===== src/rtl/alarm_timekeeper.sv =====
// -----------------------------------------------------------------------------
// alarm_timekeeper
//   Timekeeping and alarm core. Divides clk down to a 1 Hz tick, keeps a
//   24-hour HH:MM:SS clock in BCD, holds a user alarm time (HH:MM), and rings
//   (alarm_trigger high) when the running clock ticks onto the alarm time.
//
//   Optional feature macro: ALARM_SNOOZE_EN
//     defined     -> SNOOZE state and snooze counter are built, snooze honoured
//     not defined -> no SNOOZE state, snooze input ignored
//
// Ports
//   clk            in   1  system clock, rising edge
//   rst_n          in   1  asynchronous active-low reset
//   set_time       in   1  level: edit current time (wins over set_alarm)
//   set_alarm      in   1  level: edit/show alarm time
//   inc_min        in   1  pulse: +1 minute on field being edited
//   inc_hour       in   1  pulse: +1 hour on field being edited
//   alarm_en       in   1  level: alarm armed
//   alarm_ack      in   1  pulse: stop ringing
//   snooze         in   1  pulse: snooze ringing alarm
//   bcd_out0..5    out  4  digits, 0 = seconds ones .. 5 = hours tens
//   alarm_trigger  out  1  high while ringing (registered)
//   tick_1hz       out  1  one-cycle pulse per second
// -----------------------------------------------------------------------------
module alarm_timekeeper #(
  parameter int CLK_HZ      = 50_000_000,
  parameter int RING_SECS   = 60,
  parameter int SNOOZE_SECS = 300
) (
  input  logic       clk,
  input  logic       rst_n,
  input  logic       set_time,
  input  logic       set_alarm,
  input  logic       inc_min,
  input  logic       inc_hour,
  input  logic       alarm_en,
  input  logic       alarm_ack,
  input  logic       snooze,
  output logic [3:0] bcd_out0,
  output logic [3:0] bcd_out1,
  output logic [3:0] bcd_out2,
  output logic [3:0] bcd_out3,
  output logic [3:0] bcd_out4,
  output logic [3:0] bcd_out5,
  output logic       alarm_trigger,
  output logic       tick_1hz
);

  localparam int PW = (CLK_HZ > 1) ? $clog2(CLK_HZ) : 1;
  localparam int RW = (RING_SECS > 1) ? $clog2(RING_SECS + 1) : 1;
  localparam logic [PW-1:0] PRESC_MAX = PW'(CLK_HZ - 1);
  localparam logic [RW-1:0] RING_LAST = RW'(RING_SECS - 1);

`ifdef ALARM_SNOOZE_EN
  localparam int SW = (SNOOZE_SECS > 1) ? $clog2(SNOOZE_SECS + 1) : 1;
  localparam logic [SW-1:0] SNOOZE_LAST = SW'(SNOOZE_SECS - 1);
  typedef enum logic [1:0] {S_IDLE = 2'd0, S_RINGING = 2'd1, S_SNOOZE = 2'd2} state_t;
`else
  localparam int unused_snooze_secs = SNOOZE_SECS;
  typedef enum logic {S_IDLE = 1'b0, S_RINGING = 1'b1} state_t;
  logic unused_snooze;
  assign unused_snooze = snooze;
`endif

  // Two-digit BCD increment that wraps to 00 after wrap_at (59 or 23).
  function automatic logic [7:0] bcd_inc(input logic [7:0] v, input logic [7:0] wrap_at);
    logic [7:0] r;
    if (v == wrap_at)          r = 8'h00;
    else if (v[3:0] == 4'd9)   r = {v[7:4] + 4'd1, 4'd0};
    else                       r = {v[7:4], v[3:0] + 4'd1};
    return r;
  endfunction

  logic [PW-1:0] presc_reg, presc_next;
  logic [7:0]    sec_reg, sec_next, min_reg, min_next, hr_reg, hr_next;
  logic [7:0]    alm_min_reg, alm_min_next, alm_hr_reg, alm_hr_next;
  logic          tick, match;
  state_t        state_reg, state_next;
  logic [RW-1:0] ring_cnt_reg, ring_cnt_next;
  logic          trigger_reg, trigger_next;
`ifdef ALARM_SNOOZE_EN
  logic [SW-1:0] snooze_cnt_reg, snooze_cnt_next;
`endif

  // Timebase, clock and alarm register updates.
  always_comb begin
    presc_next   = presc_reg;
    sec_next     = sec_reg;
    min_next     = min_reg;
    hr_next      = hr_reg;
    alm_min_next = alm_min_reg;
    alm_hr_next  = alm_hr_reg;
    tick         = 1'b0;
    if (set_time) begin
      // Clock frozen at :00 while editing; minute wrap does not carry.
      presc_next = '0;
      sec_next   = 8'h00;
      if (inc_min)  min_next = bcd_inc(min_reg, 8'h59);
      if (inc_hour) hr_next  = bcd_inc(hr_reg, 8'h23);
    end else begin
      if (presc_reg == PRESC_MAX) begin
        tick       = 1'b1;
        presc_next = '0;
        sec_next   = bcd_inc(sec_reg, 8'h59);
        if (sec_reg == 8'h59) begin
          min_next = bcd_inc(min_reg, 8'h59);
          if (min_reg == 8'h59) hr_next = bcd_inc(hr_reg, 8'h23);
        end
      end else begin
        presc_next = presc_reg + 1'b1;
      end
      if (set_alarm) begin
        if (inc_min)  alm_min_next = bcd_inc(alm_min_reg, 8'h59);
        if (inc_hour) alm_hr_next  = bcd_inc(alm_hr_reg, 8'h23);
      end
    end
  end

  // Only a running tick can land on the alarm; edits and reset never fire it.
  assign match = tick && alarm_en && !set_alarm &&
                 (hr_next == alm_hr_reg) && (min_next == alm_min_reg) &&
                 (sec_next == 8'h00);

  // FSM state register (plus the ring/snooze timers and registered trigger).
  always_ff @(posedge clk or negedge rst_n) begin
    if (!rst_n) begin
      presc_reg      <= '0;
      sec_reg        <= 8'h00;
      min_reg        <= 8'h00;
      hr_reg         <= 8'h00;
      alm_min_reg    <= 8'h00;
      alm_hr_reg     <= 8'h00;
      state_reg      <= S_IDLE;
      ring_cnt_reg   <= '0;
      trigger_reg    <= 1'b0;
`ifdef ALARM_SNOOZE_EN
      snooze_cnt_reg <= '0;
`endif
    end else begin
      presc_reg      <= presc_next;
      sec_reg        <= sec_next;
      min_reg        <= min_next;
      hr_reg         <= hr_next;
      alm_min_reg    <= alm_min_next;
      alm_hr_reg     <= alm_hr_next;
      state_reg      <= state_next;
      ring_cnt_reg   <= ring_cnt_next;
      trigger_reg    <= trigger_next;
`ifdef ALARM_SNOOZE_EN
      snooze_cnt_reg <= snooze_cnt_next;
`endif
    end
  end

  // FSM next-state logic. Ack beats snooze; matches while busy are ignored.
  always_comb begin
    state_next    = state_reg;
    ring_cnt_next = ring_cnt_reg;
`ifdef ALARM_SNOOZE_EN
    snooze_cnt_next = snooze_cnt_reg;
`endif
    case (state_reg)
      S_IDLE: begin
        if (match) begin
          state_next    = S_RINGING;
          ring_cnt_next = '0;
        end
      end
      S_RINGING: begin
        if (alarm_ack || !alarm_en) begin
          state_next = S_IDLE;
`ifdef ALARM_SNOOZE_EN
        end else if (snooze) begin
          state_next      = S_SNOOZE;
          snooze_cnt_next = '0;
`endif
        end else if (tick) begin
          if (ring_cnt_reg == RING_LAST) state_next = S_IDLE;
          else                           ring_cnt_next = ring_cnt_reg + 1'b1;
        end
      end
`ifdef ALARM_SNOOZE_EN
      S_SNOOZE: begin
        if (alarm_ack || !alarm_en) begin
          state_next = S_IDLE;
        end else if (tick) begin
          if (snooze_cnt_reg == SNOOZE_LAST) begin
            state_next    = S_RINGING;
            ring_cnt_next = '0;
          end else begin
            snooze_cnt_next = snooze_cnt_reg + 1'b1;
          end
        end
      end
`endif
      default: state_next = S_IDLE;
    endcase
  end

  // FSM output logic: trigger is decoded from the next state and registered,
  // so it follows the state register exactly.
  always_comb begin
    trigger_next = (state_next == S_RINGING);
  end

  logic show_alarm;
  assign show_alarm    = set_alarm && !set_time;
  assign {bcd_out5, bcd_out4} = show_alarm ? alm_hr_reg  : hr_reg;
  assign {bcd_out3, bcd_out2} = show_alarm ? alm_min_reg : min_reg;
  assign {bcd_out1, bcd_out0} = show_alarm ? 8'h00       : sec_reg;
  assign alarm_trigger = trigger_reg;
  assign tick_1hz      = tick;

endmodule

===== config.mk =====
export PLATFORM = ihp-sg13g2
export DESIGN_NAME = alarm_timekeeper
export DESIGN_NICKNAME = d
export VERILOG_FILES = /design/src/rtl/alarm_timekeeper.sv
export SDC_FILE = /design/constraint.sdc
export NUM_CORES = 1
export LEC_CHECK = 0
export BUFFER_PORTS_ARGS = -buffer_cell sg13g2_buf_2
export CAP_MARGIN = 5
export CORE_ASPECT_RATIO = 1.5
export CORE_UTILIZATION = 55
export CTS_CLUSTER_DIAMETER = 50
export DETAILED_ROUTE_END_ITERATION = 7
export MAX_ROUTING_LAYER = Metal4
export PLACE_DENSITY = 0.78
export SKIP_CTS_REPAIR_TIMING = 1
export SLEW_MARGIN = 20
export SYNTH_ARGS = -nofsm -noshare
export SYNTH_HDL_FRONTEND = slang
export SYNTH_SLANG_ARGS = --single-unit

===== constraint.sdc =====
create_clock -name clk -period 2.77 [get_ports clk]
set_clock_uncertainty 0.1 [all_clocks]
set_input_delay 0.554 -clock clk [delete_from_list [all_inputs] [get_ports clk]]
set_output_delay 0.554 -clock clk [all_outputs]
set_load 0.05 [all_outputs]

# Word-level counts from Yosys, hierarchy flattened
# Cells that the tools add are included.
# op_classes
add_sub_neg	12
n_mul	0
n_div	0
magnitude_cmp	0
eq_ne	18
shifts	0
muxes	38
n_bitwise	2
n_reduce_logical	18
# op_table
operator	count
8-bit 2-to-1 mux	24
26-bit 2-to-1 mux	2
4-bit by 1-bit adder with 4-bit output, second input constant	10
26-bit by 1-bit adder with 26-bit output, second input constant	1
26-bit equality test, second input constant	1
8-bit by 7-bit equality test with 1-bit output, second input constant	3
6-bit 2-to-1 mux	4
4-bit equality test, second input constant	5
8-bit by 6-bit equality test with 1-bit output, second input constant	2
8-bit equality test	2
6-bit one-hot mux with 2 select lines	1
4-bit AND reduction	3
8-bit logical NOT	1
2-bit != test, second input constant	4
6-bit by 1-bit adder with 6-bit output, second input constant	1
6-bit equality test, second input constant	1
1-bit logical AND	6
1-bit 2-to-1 mux	6
3-bit AND reduction	2
2-bit nonzero test	2
1-bit logical NOT	3
1-bit inverter	2
1-bit one-hot mux with 2 select lines	1
1-bit logical OR	1
# totals
reg_bits	73
latchBits	0
ram_bits	0
mem_bits_ro	0
in_bits	9
output_inout_bits	26
elab_cells	98
mem_count	0

# Longest topological paths before layout
# Gate-level depths: netlist of run 1.
# logic_depth
ltp_word	13
mapped_depth	14
mapped_depth_nobuf	9

# Least setup slack after synthesis of run 1
# OpenSTA, ideal clock, no wires.
# synth_path
kind	input port to output port
from	input port set_time
to	output port bcd_out2[0]
arrival_ps	1526
required_time_ps	2116
path_slack_ps	590
path_stages	6
path_buffers	4
path_cell_list	buf_4 buf_1 nor2b_1 buf_1 buf_1 o21ai_1
# synth_via
elab_chain_len	3
# synth_lines
element	line	text
start: declaration	32	input logic set_time,
1-bit logical NOT	207	assign show_alarm = set_alarm && !set_time;
1-bit logical AND	207	
8-bit 2-to-1 mux	209	assign {bcd_out3, bcd_out2} = show_alarm ? alm_min_reg : min_reg;
end: declaration	41	output logic [3:0] bcd_out2,
# No other way between the ends.

# Final worst setup path of run 1
# layout_path
from	register presc_reg[18]
to	register ring_cnt_reg[3]
# layout_via
elab_chain_len	10
elab_cells_between_ends	20
classes_between	5 x eq/ne; 8 x mux; 7 x reduce/logical
# layout_lines
element	line	text
start: declaration	74	logic [PW-1:0] presc_reg, presc_next;
start signal: assignment	140	presc_reg <= presc_next;
26-bit equality test *	101	if (presc_reg == PRESC_MAX) begin
branches (longest 8 deep; another with 8-bit 2-to-1 mux)	-	
4-bit AND reduction (no line) *	-	
end signal: assignment	147	ring_cnt_reg <= ring_cnt_next;
end: declaration	79	logic [RW-1:0] ring_cnt_reg, ring_cnt_next;
# Every way passes the cells marked *.
# A chain may end at the register's enable or synchronous reset.

==> flow_summary.rst, run 1 <==
.. list-table::
   :header-rows: 1

   * - Metric
     - Value
   * - H-Tree Depth
     - 4
   * - Sequential power share
     - 44.9%
   * - Fin crit share
     - 89.0%
   * - Remaining design rule violation count
     - 0
   * - Clk sinks
     - 73
   * - Number of flip-flops and latches in the synthesized netlist
     - 73
   * - Path class of the lowest-slack min-delay path
     - reg2reg
   * - DIE HEIGHT
     - 194 µm
   * - Register area share after synthesis
     - 38.5%
   * - Violated checks
     - max-fanout violations
   * - Pin count of the biggest net entering global routing
     - 17
   * - Cell type group with the largest total delay on the critical path
     - simple AND/OR/NAND/NOR gates
   * - Total negative setup slack
     - 0 ns
   * - Worst hold slack after final layout
     - 0.227 ns
   * - Slew @ Worst Pin
     - 0.344 ns
   * - Core Area
     - 16,400 µm²
   * - Share of post-route cells with drive strength above 1
     - 11.2%
   * - Net count of the finished layout
     - 689
   * - Cell with the biggest individual delay on the critical path
     - or4_1
   * - Via count
     - 4,573
   * - HPWL after detailed placement
     - 13.1 mm
   * - Finished layout cell area
     - 10,200 µm²
   * - All-layer global routing usage
     - 12.5%
   * - Maximum clock frequency
     - 406 MHz
   * - Type of the setup path with the least slack
     - reg2reg
   * - CTS tree
     - built
   * - Detailed Route WL
     - 17.2 mm
   * - Vias per std cell
     - 6.68
   * - Switching share of power
     - 27.6%
   * - Most common library cell in the layout ignoring fill and taps
     - dfrbpq_1
   * - Post-Syn Instances
     - 639
   * - Vias in the first global route
     - 4,487
   * - Net Switching
     - 0.00109 W
   * - Number of max-fanout violations in the final report
     - 1
   * - Cell-by-cell listing of the critical path
     - nor4_2 -> nand4_1 -> or4_1 -> buf_1 -> a221oi_1 -> nand4_1 -> nor4_1 -> nand4_1 -> buf_1 -> o21ai_1 -> nand2_1
   * - P&R area growth vs syn
     - 9.64%
   * - Drt first-iter violations
     - 367
   * - GPL Wtd Cong
     - 0.642
   * - Critical path buffers and inverters
     - 2
   * - Bufs on Longest Clock Path
     - 2
   * - CTS buffer count
     - 17
   * - Clock transition at the register clock pins on the worst setup and hold paths after CTS
     - 0.03 ns
   * - Capturing element type of the critical path
     - flip-flop
   * - Pwr Density
     - 389 nW/µm²
   * - Root buffer cell
     - buf_8
   * - Fill cell total of the finished layout
     - 855
   * - Total number of tap cells
     - 0
   * - Flip-flop count of the largest register, all copies and words added
     - 26
   * - Post-Synthesis Net Count
     - 648
   * - Quantity of I/O buffers inserted on ports
     - 33
   * - Combined area of the multi-input logic cells
     - 5010 µm²
   * - CP Data Required Time
     - 2.84 ns
   * - Worst voltage drop across the vdd grid
     - 0.00595 V
   * - Post-Syn Area per Cell
     - 14.5 µm²
   * - Largest incremental delay on the critical path
     - 0.41 ns
   * - Cell area after synthesis
     - 9300 µm²
   * - Antenna violation net count after detailed routing
     - 0
   * - Remaining global-route overflow
     - 0
   * - Slew headroom
     - 86.3%
   * - Part of the total power dissipated in combinational logic
     - 24.1%
   * - Detailed Routing Iterations Pass 1
     - 5
   * - Crit Path Max Fanout
     - 7
   * - Wirelength per Cell
     - 25.1 µm
   * - Final Max Slew Viols
     - 0
   * - Number of placed I/O pins
     - 35
   * - Number of antenna violations at the first check in global routing
     - 0
   * - Critical Path Source Type
     - flip-flop
   * - Footprint of the flip-flops and latches
     - 3580 µm²
   * - Floorplan die area
     - 27,400 µm²
   * - Max-Cap Viols
     - 0
   * - Initial standard-cell utilization of the core
     - 56.8%
   * - Instance area at placement
     - 9400 µm²
   * - Yosys warning total
     - 1
   * - Internal power consumption
     - 0.00287 W
   * - Chip Width
     - 141 µm
   * - First-pass GRT wire length
     - 28.1 mm
   * - Number of distinct library cells after synthesis
     - 39
   * - Outcome
     - finished, violations left
   * - Unrepaired setup endpoints after global routing
     - false
   * - Arrival time at the worst endpoint
     - 2.53 ns
   * - Clk Latency, worst-skew pair
     - 0.30 ns
   * - Leakage power
     - 442 nW
   * - Clock period minus worst slack
     - 2.46 ns
   * - Std cell rows
     - 41
   * - Diode insertion count for antenna repair
     - 0
   * - Post-layout utilization of the core
     - 62.3%
   * - Most frequent cells in the layout
     - 73 x dfrbpq_1, 69 x nor2_1, 59 x nand2_1
   * - Count of endpoints failing hold in the final timing report
     - 0
   * - Final setup violation count
     - 0
   * - Portion of total power attributed to the clock network
     - 31.1%
   * - Most common cell type on the critical path
     - nand4_1
-- kinds of logic after synthesis --
logic type	share of synthesized area [%]
buf+inv	7.65
xor+xnor	8.12
mux	4.74
compound gates	10.0
simple gates	31.0
flops	38.5
-- path summary, 6_finish.rpt --
check                           depth (start not counted)  slack (ns)          start         endpoint
min in group asynchronous                               1        0.40          rst_n   alm_min_reg[5]
max in group asynchronous                               4        1.48          rst_n    alm_hr_reg[1]
worst max register to register                         11        0.31  presc_reg[18]  ring_cnt_reg[3]
worst min-delay path                                    1        0.23   presc_reg[0]     presc_reg[0]
worst max-delay path                                   11        0.31  presc_reg[18]  ring_cnt_reg[3]
worst min register to register                          1        0.23   presc_reg[0]     presc_reg[0]
-- cell type report --
type                    count  area share, %
multi-input cells         477           49.1
flip-flops and latches     73           35.1
inverters                  33           1.85
clock inverters             7          0.374
repair buffers             78           6.20
clock buffers              17           7.35
-- stage by stage --
step | worst slack [ns] | instances | power, W
final | 0.306 | 685 | 0.00397
after global routing | 0.0774 | 685 | 0.00414
after CTS | 0.319 | 685 | 0.00398
after detailed placement | 0.190 | 661 | 0.00273
after global placement | 0.200 | 661 | 0.00270
after floorplan | 0.590 | 639 | 0.00250
-- metal layers --
layer / vias up / global-route usage [%] / routed length (µm)
Metal1: 2325 / - / -
Metal2: 2055 / 25.6 / 9510
Metal3: 193 / 11.4 / 6380
Metal4: 0 / 0.973 / 1340
Metal5: - / - / 0
-- cells in the mapped netlist, drive strengths merged --
library cell  count  area [µm²]
nand4            19         207
nor2b            26         236
mux2             24         441
nor3             10        98.0
dfrbpq           73        3580
or2              10        92.5
a21o             10         127
nor4             18         250
a221oi            7         102
and3              9         114
inv              33         189
o21ai            39         354
nand2            59         428
nand3            31         281
nand2b           12         109
nor2             73         544
and4             14         207
and2             15         136
buf              56         523
a21oi            26         241
or4               5        72.6
xor2             22         319
a22oi            10         108
or3               4        52.6
nand3b            4        50.8
xnor2            30         435
-- power groups by stage --
stage	clock [W]	combinational (W)	sequential (W)
after floorplan	0	0.000829	0.00167
after global placement	0	0.000923	0.00178
after detailed placement	0	0.000942	0.00179
after CTS	0.00125	0.000951	0.00178
after global routing	0.00130	0.00105	0.00180
final	0.00123	0.000954	0.00178
(Power assumes the default switching activity.)
==> run 2, diff against run 1 <==
Settings changed: CORE_UTILIZATION 55 to 30, PLACE_DENSITY 0.78 to 0.48.
Clock period 2.77 ns to 2.9 ns, I/O delays scaled along.
==> flow_summary.rst, run 2 (synthesized netlist as in run 1, its figures left out) <==
.. list-table::
   :header-rows: 1

   * - Metric
     - Value
   * - Outcome
     - finished, violations left (unchanged)
   * - Violated checks
     - max-fanout violations (unchanged)
   * - Worst-case setup slack after placement
     - 0.343 ns (was 0.190 ns)
   * - Portion of total power attributed to the clock network
     - 31.6% (was 31.1%)
   * - Cell with the biggest individual delay on the critical path
     - nor4_2 (was or4_1)
   * - Remaining design rule violation count
     - 0 (unchanged)
   * - All-layer global routing usage
     - 8.14% (was 12.5%)
   * - First-pass GRT wire length
     - 30.1 mm (was 28.1 mm)
   * - Cell-by-cell listing of the critical path
     - nor4_2 -> nand4_1 -> nor4_2 -> buf_1 -> a22oi_1 -> o21ai_1 -> and4_1 -> nand4_1 -> buf_1 -> o21ai_1 -> nand2_1 (was nor4_2 -> nand4_1 -> or4_1 -> buf_1 -> a221oi_1 -> nand4_1 -> nor4_1 -> nand4_1 -> buf_1 -> o21ai_1 -> nand2_1)
   * - Maximum clock frequency
     - 401 MHz (was 406 MHz)
   * - Total number of tap cells
     - 0 (unchanged)
   * - H-Tree Depth
     - 4 (unchanged)
   * - Core Area
     - 30,300 µm² (was 16,400 µm²)
   * - Detailed Route WL
     - 19.2 mm (was 17.2 mm)
   * - Fill cell total of the finished layout
     - 2,017 (was 855)
   * - Clk Latency, worst-skew pair
     - 0.29 ns (was 0.30 ns)
   * - Arrival time at the worst endpoint
     - 2.56 ns (was 2.53 ns)
   * - Diode insertion count for antenna repair
     - 0 (unchanged)
   * - Net Switching
     - 0.00108 W (was 0.00109 W)
   * - CTS buffer count
     - 17 (unchanged)
   * - Hold Path Stages
     - 2 (was 1)
   * - Critical Path Source Type
     - flip-flop (unchanged)
   * - Hold path startpoint
     - ring_cnt_reg[5] (was presc_reg[0])
   * - Share of post-route cells with drive strength above 1
     - 11.4% (was 11.2%)
   * - Capturing element type of the critical path
     - flip-flop (unchanged)
   * - Largest incremental delay on the critical path
     - 0.34 ns (was 0.41 ns)
   * - Type of the setup path with the least slack
     - reg2reg (unchanged)
   * - Layer with the highest usage
     - Metal2 (unchanged)
   * - HPWL after detailed placement
     - 14.7 mm (was 13.1 mm)
   * - GR Util Metal3
     - 8.81% (was 11.4%)
   * - Capture instance of the worst register-to-register path
     - ring_cnt_reg[3] (unchanged)
   * - Register-to-register setup slack
     - 0.41 ns (was 0.31 ns)
   * - Clock period minus worst slack
     - 2.49 ns (was 2.46 ns)
   * - Net count of the finished layout
     - 687 (was 689)
   * - Final Max Slew Viols
     - 0 (unchanged)
   * - CP Data Required Time
     - 2.97 ns (was 2.84 ns)
   * - Number of max-fanout violations in the final report
     - 1 (unchanged)
   * - Worst setup slack after layout
     - 0.407 ns (was 0.306 ns)
   * - GPL Wtd Cong
     - 0.598 (was 0.642)
   * - Leakage power
     - 1300 nW (was 442 nW)
   * - Fraction of Metal4 tracks used by global routing
     - 0% (was 0.973%)
   * - Part of the total power dissipated in combinational logic
     - 24.0% (was 24.1%)
   * - Worst hold slack after final layout
     - 0.221 ns (was 0.227 ns)
   * - Clk sinks
     - 73 (unchanged)
   * - Via count
     - 4,511 (was 4,573)
   * - Worst reg2reg path depth
     - 11 (unchanged)
   * - Number of antenna violations at the first check in global routing
     - 0 (unchanged)
   * - Max-Cap Viols
     - 0 (unchanged)
   * - Detailed Routing Iterations Pass 1
     - 4 (was 5)
   * - Antenna violation net count after detailed routing
     - 0 (unchanged)
   * - Drt first-iter violations
     - 224 (was 367)
   * - Crit Path Max Fanout
     - 8 (was 7)
   * - Bufs on Longest Clock Path
     - 2 (unchanged)
   * - Root buffer cell
     - buf_8 (unchanged)
   * - Chip Width
     - 179 µm (was 141 µm)
   * - Slew @ Worst Pin
     - 0.360 ns (was 0.344 ns)
   * - Internal power consumption
     - 0.00274 W (was 0.00287 W)
   * - Fin crit share
     - 86.0% (was 89.0%)
   * - Count of endpoints failing hold in the final timing report
     - 0 (unchanged)
   * - Vias per std cell
     - 6.60 (was 6.68)
   * - Switching share of power
     - 28.2% (was 27.6%)
   * - Pin count of the biggest net entering global routing
     - 17 (unchanged)
   * - FF-to-FF Start
     - presc_reg[16] (was presc_reg[18])
   * - Endpoint with the worst hold slack
     - ring_cnt_reg[5] (was presc_reg[0])
   * - Number of placed I/O pins
     - 35 (unchanged)
   * - Flip-flop count of the largest register, all copies and words added
     - 26 (unchanged)
   * - Cell type group with the largest total delay on the critical path
     - simple AND/OR/NAND/NOR gates (unchanged)
   * - Floorplan die area
     - 44,800 µm² (was 27,400 µm²)
   * - Remaining global-route overflow
     - 0 (unchanged)
   * - Wirelength per Cell
     - 28.1 µm (was 25.1 µm)
   * - Metal2 global-route usage
     - 15.4% (was 25.6%)
   * - Total negative setup slack
     - 0 ns (unchanged)
   * - Most common library cell in the layout ignoring fill and taps
     - dfrbpq_1 (unchanged)
   * - CTS tree
     - built (unchanged)
   * - Worst voltage drop across the vdd grid
     - 0.00304 V (was 0.00595 V)
   * - Initial standard-cell utilization of the core
     - 30.7% (was 56.8%)
   * - Final setup violation count
     - 0 (unchanged)
   * - Vias in the first global route
     - 4,522 (was 4,487)
   * - Most frequent cells in the layout
     - 73 x dfrbpq_1, 69 x nor2_1, 59 x nand2_1 (unchanged)
   * - Std cell rows
     - 56 (was 41)
   * - Slew headroom
     - 85.7% (was 86.3%)
   * - Path class of the lowest-slack min-delay path
     - reg2reg (unchanged)
   * - Sequential power share
     - 44.4% (was 44.9%)
   * - P&R area growth vs syn
     - 9.51% (was 9.64%)
   * - DIE HEIGHT
     - 251 µm (was 194 µm)
   * - Clock transition at the register clock pins on the worst setup and hold paths after CTS
     - 0.03 ns (about the same)
   * - Unrepaired setup endpoints after global routing
     - false (unchanged)
   * - Pwr Density
     - 375 nW/µm² (was 389 nW/µm²)
   * - Critical path buffers and inverters
     - 2 (unchanged)
   * - Quantity of I/O buffers inserted on ports
     - 33 (unchanged)
## run 2: changes by cell type in the layout (fill, tap and decap cells not counted), sizes merged
cell / change
buf: -2
## run 2: power groups by stage
| stage | logic [W] | registers [W] | clock network, W |
|---|---|---|---|
| 6_report | 0.000919 | 0.00170 | 0.00121 |
| 4_1_cts | 0.000926 | 0.00170 | 0.00124 |
| 5_1_grt | 0.00102 | 0.00172 | 0.00128 |
| 3_3_place_gp | 0.000917 | 0.00171 | 0 |
| 3_5_place_dp | 0.000921 | 0.00171 | 0 |
| 2_1_floorplan | 0.000792 | 0.00159 | 0 |
## run 2: worst max path at each step
stage	from	to	cells past startpoint
after floorplan	set_time	bcd_out2[0]	6
after global placement	set_time	ring_cnt_reg[3]	12
after detailed placement	set_time	ring_cnt_reg[3]	12
after CTS	set_time	bcd_out3[3]	7
after global routing	presc_reg[18]	ring_cnt_reg[2]	11
final	presc_reg[16]	ring_cnt_reg[3]	11
## run 2: tightest hold or removal path: stages (launching register included)
cell      delay (ns)
dfrbpq_1        0.19
nand2_1         0.04
o21ai_1         0.05
## run 2: final cells by class
cell class	instances	area [µm²]	share of cell area (%)
Clock buffer	17	749	7.36
Clock inverter	7	38.1	0.374
Inverter	33	189	1.85
Multi-Input combinational cell	477	5010	49.2
Sequential cell	73	3580	35.1
Timing Repair Buffer	76	619	6.08
## run 2: metrics by stage
stage	power [W]	std cells	utilization [%]	cell area, µm²
6_report	0.00382	683	33.6	10200
5_1_grt	0.00401	683	33.6	10200
4_1_cts	0.00386	683	33.6	10200
3_5_place_dp	0.00263	659	31.0	9390
3_3_place_gp	0.00262	659	31.0	9390
2_1_floorplan	0.00239	639	-	9300
## run 2: per-layer routing
metal | part of all wire (%) | wire (µm)
Metal5 | 0 | 0
Metal4 | 4.5 | 864
Metal3 | 41 | 7870
Metal2 | 54 | 10500
==> run 3, diff against run 2 <==
Settings changed: BUFFER_PORTS_ARGS -buffer_cell sg13g2_buf_2 to -buffer_cell sg13g2_buf_4, CORE_MARGIN from default to 20, REMOVE_ABC_BUFFERS from default to 1.
==> flow_summary.rst, run 3 (synthesized netlist as in run 1, its figures left out) <==
.. list-table::
   :header-rows: 1

   * - Metric
     - Value
   * - Outcome
     - finished, violations left (unchanged)
   * - Violated checks
     - max-fanout violations (unchanged)
   * - Clock transition at the register clock pins on the worst setup and hold paths after CTS
     - 0.03 ns (about the same)
   * - Share of post-route cells with drive strength above 1
     - 11.0% (was 11.4%)
   * - Maximum clock frequency
     - 403 MHz (was 401 MHz)
   * - Worst-case setup slack after placement
     - 0.227 ns (was 0.343 ns)
   * - P&R area growth vs syn
     - 11.3% (was 9.51%)
   * - Chip Width
     - 184 µm (was 179 µm)
   * - Part of the total power dissipated in combinational logic
     - 24.5% (was 24.0%)
   * - Capturing element type of the critical path
     - flip-flop (unchanged)
   * - Clock period minus worst slack
     - 2.48 ns (was 2.49 ns)
   * - Max-Cap Viols
     - 0 (unchanged)
   * - Internal power consumption
     - 0.00277 W (was 0.00274 W)
   * - First-pass GRT wire length
     - 29.9 mm (was 30.1 mm)
   * - Number of placed I/O pins
     - 35 (unchanged)
   * - Type of the setup path with the least slack
     - reg2reg (unchanged)
   * - Initial standard-cell utilization of the core
     - 30.6% (was 30.7%)
   * - Remaining global-route overflow
     - 0 (unchanged)
   * - CP Data Required Time
     - 2.97 ns (about the same)
   * - Finished layout cell area
     - 10,300 µm² (was 10,200 µm²)
   * - DIE HEIGHT
     - 256 µm (was 251 µm)
   * - Antenna violation net count after detailed routing
     - 0 (unchanged)
   * - Via count
     - 4,476 (was 4,511)
   * - Vias in the first global route
     - 4,509 (was 4,522)
   * - Crit Path Max Fanout
     - 7 (was 8)
   * - Vias per std cell
     - 6.56 (was 6.60)
   * - Clk sinks
     - 73 (unchanged)
   * - Most common library cell in the layout ignoring fill and taps
     - dfrbpq_1 (unchanged)
   * - Quantity of I/O buffers inserted on ports
     - 33 (unchanged)
   * - Floorplan die area
     - 47,000 µm² (was 44,800 µm²)
   * - Leakage power
     - 1290 nW (was 1300 nW)
   * - Fin crit share
     - 85.5% (was 86.0%)
   * - Wirelength per Cell
     - 27.4 µm (was 28.1 µm)
   * - Total negative setup slack
     - 0 ns (unchanged)
   * - Path class of the lowest-slack min-delay path
     - reg2reg (unchanged)
   * - Clk Latency, worst-skew pair
     - 0.30 ns (was 0.29 ns)
   * - CTS buffer count
     - 17 (unchanged)
   * - Std cell rows
     - 56 (unchanged)
   * - Number of max-fanout violations in the final report
     - 1 (unchanged)
   * - Total number of tap cells
     - 0 (unchanged)
   * - Instance area at placement
     - 9560 µm² (was 9390 µm²)
   * - Arrival time at the worst endpoint
     - 2.55 ns (was 2.56 ns)
   * - Sequential power share
     - 44.5% (was 44.4%)
   * - Detailed Routing Iterations Pass 1
     - 4 (unchanged)
   * - Final setup violation count
     - 0 (unchanged)
   * - Critical Path Source Type
     - flip-flop (unchanged)
   * - GPL Wtd Cong
     - 0.587 (was 0.598)
   * - Bufs on Longest Clock Path
     - 2 (unchanged)
   * - Final Max Slew Viols
     - 0 (unchanged)
   * - Flip-flop count of the largest register, all copies and words added
     - 26 (unchanged)
   * - Footprint of the flip-flops and latches
     - 3580 µm² (unchanged)
   * - Core Area
     - 30,400 µm² (was 30,300 µm²)
   * - Pwr Density
     - 371 nW/µm² (was 375 nW/µm²)
   * - Pin count of the biggest net entering global routing
     - 17 (unchanged)
   * - Count of endpoints failing hold in the final timing report
     - 0 (unchanged)
   * - Fill cell total of the finished layout
     - 2,036 (was 2,017)
   * - Worst voltage drop across the vdd grid
     - 0.00607 V (was 0.00304 V)
   * - All-layer global routing usage
     - 7.71% (was 8.14%)
   * - Worst setup slack after layout
     - 0.422 ns (was 0.407 ns)
   * - CTS tree
     - built (unchanged)
   * - Remaining design rule violation count
     - 0 (unchanged)
   * - Slew headroom
     - 84.3% (was 85.7%)
   * - Most frequent cells in the layout
     - 73 x dfrbpq_1, 69 x nor2_1, 59 x nand2_1 (unchanged)
   * - H-Tree Depth
     - 4 (unchanged)
   * - Unrepaired setup endpoints after global routing
     - false (unchanged)
   * - Diode insertion count for antenna repair
     - 0 (unchanged)
   * - HPWL after detailed placement
     - 14.5 mm (was 14.7 mm)
   * - Net count of the finished layout
     - 686 (was 687)
   * - Slew @ Worst Pin
     - 0.393 ns (was 0.360 ns)
   * - Root buffer cell
     - buf_8 (unchanged)
   * - Portion of total power attributed to the clock network
     - 31.0% (was 31.6%)
   * - Drt first-iter violations
     - 209 (was 224)
   * - Switching share of power
     - 27.7% (was 28.2%)
   * - Number of antenna violations at the first check in global routing
     - 0 (unchanged)
   * - Detailed Route WL
     - 18.7 mm (was 19.2 mm)
   * - Net Switching
     - 0.00106 W (was 0.00108 W)
   * - Combined area of the multi-input logic cells
     - 5010 µm² (unchanged)
==> run 3: changes by cell type in the layout (fill, tap and decap cells not counted), sizes merged <==
cell,previous run,this run
buf,93,92
==> run 3: worst max-delay path, stage by stage (launching register included) <==
cell,delay [ns]
dfrbpq_1,0.21
nor4_2,0.14
nand4_1,0.30
nor4_2,0.42
a21o_1,0.22
mux2_1,0.17
nor4_1,0.24
nand4_1,0.20
buf_1,0.17
o21ai_1,0.13
o21ai_1,0.06
==> run 3: final cells by class <==
| cell class | instances | share of cell area [%] |
|---|---|---|
| clock buffer | 17 | 7.24 |
| clock inverter | 7 | 0.368 |
| inverter | 33 | 1.82 |
| multi-input combinational | 477 | 48.4 |
| sequential | 73 | 34.6 |
| timing repair buffer | 75 | 7.59 |
==> run 3: worst paths after layout <==
kind	startpoint	end	slack, ns	cells after the start
min	presc_reg[0]	presc_reg[0]	0.21	1
max in group asynchronous	rst_n	min_reg[3]	1.55	4
max	presc_reg[11]	ring_cnt_reg[1]	0.42	10
max reg2reg	presc_reg[11]	ring_cnt_reg[1]	0.42	10
min in group asynchronous	rst_n	hr_reg[2]	0.61	2
min reg2reg	presc_reg[0]	presc_reg[0]	0.21	1
==> run 3: power by group through the flow <==
stage	clock [W]	combinational [W]	sequential, W
floorplan	0	0.000650	0.00169
detailed placement	0	0.000941	0.00172
finish	0.00119	0.000939	0.00171
global placement	0	0.000939	0.00171
global route	0.00126	0.00104	0.00173
CTS	0.00122	0.000946	0.00171
==> run 3: metal layers <==
metal / vias to the layer above / global-route usage [%] / routed length, µm
Metal2: 2066 / 14.7 / 10500
Metal1: 2323 / - / -
Metal3: 87 / 8.06 / 7540
Metal5: - / - / 0
Metal4: 0 / 0.220 / 612
==> run 3: per-stage QoR <==
step,hold slack [ns],power [W],instances,utilization [%]
final,0.210,0.00384,682,34.1
after global placement,0.201,0.00265,658,31.5
after detailed placement,0.201,0.00266,658,31.5
after floorplan,0.175,0.00234,583,-
after CTS,0.209,0.00387,682,34.1
after global routing,0.241,0.00403,682,34.1
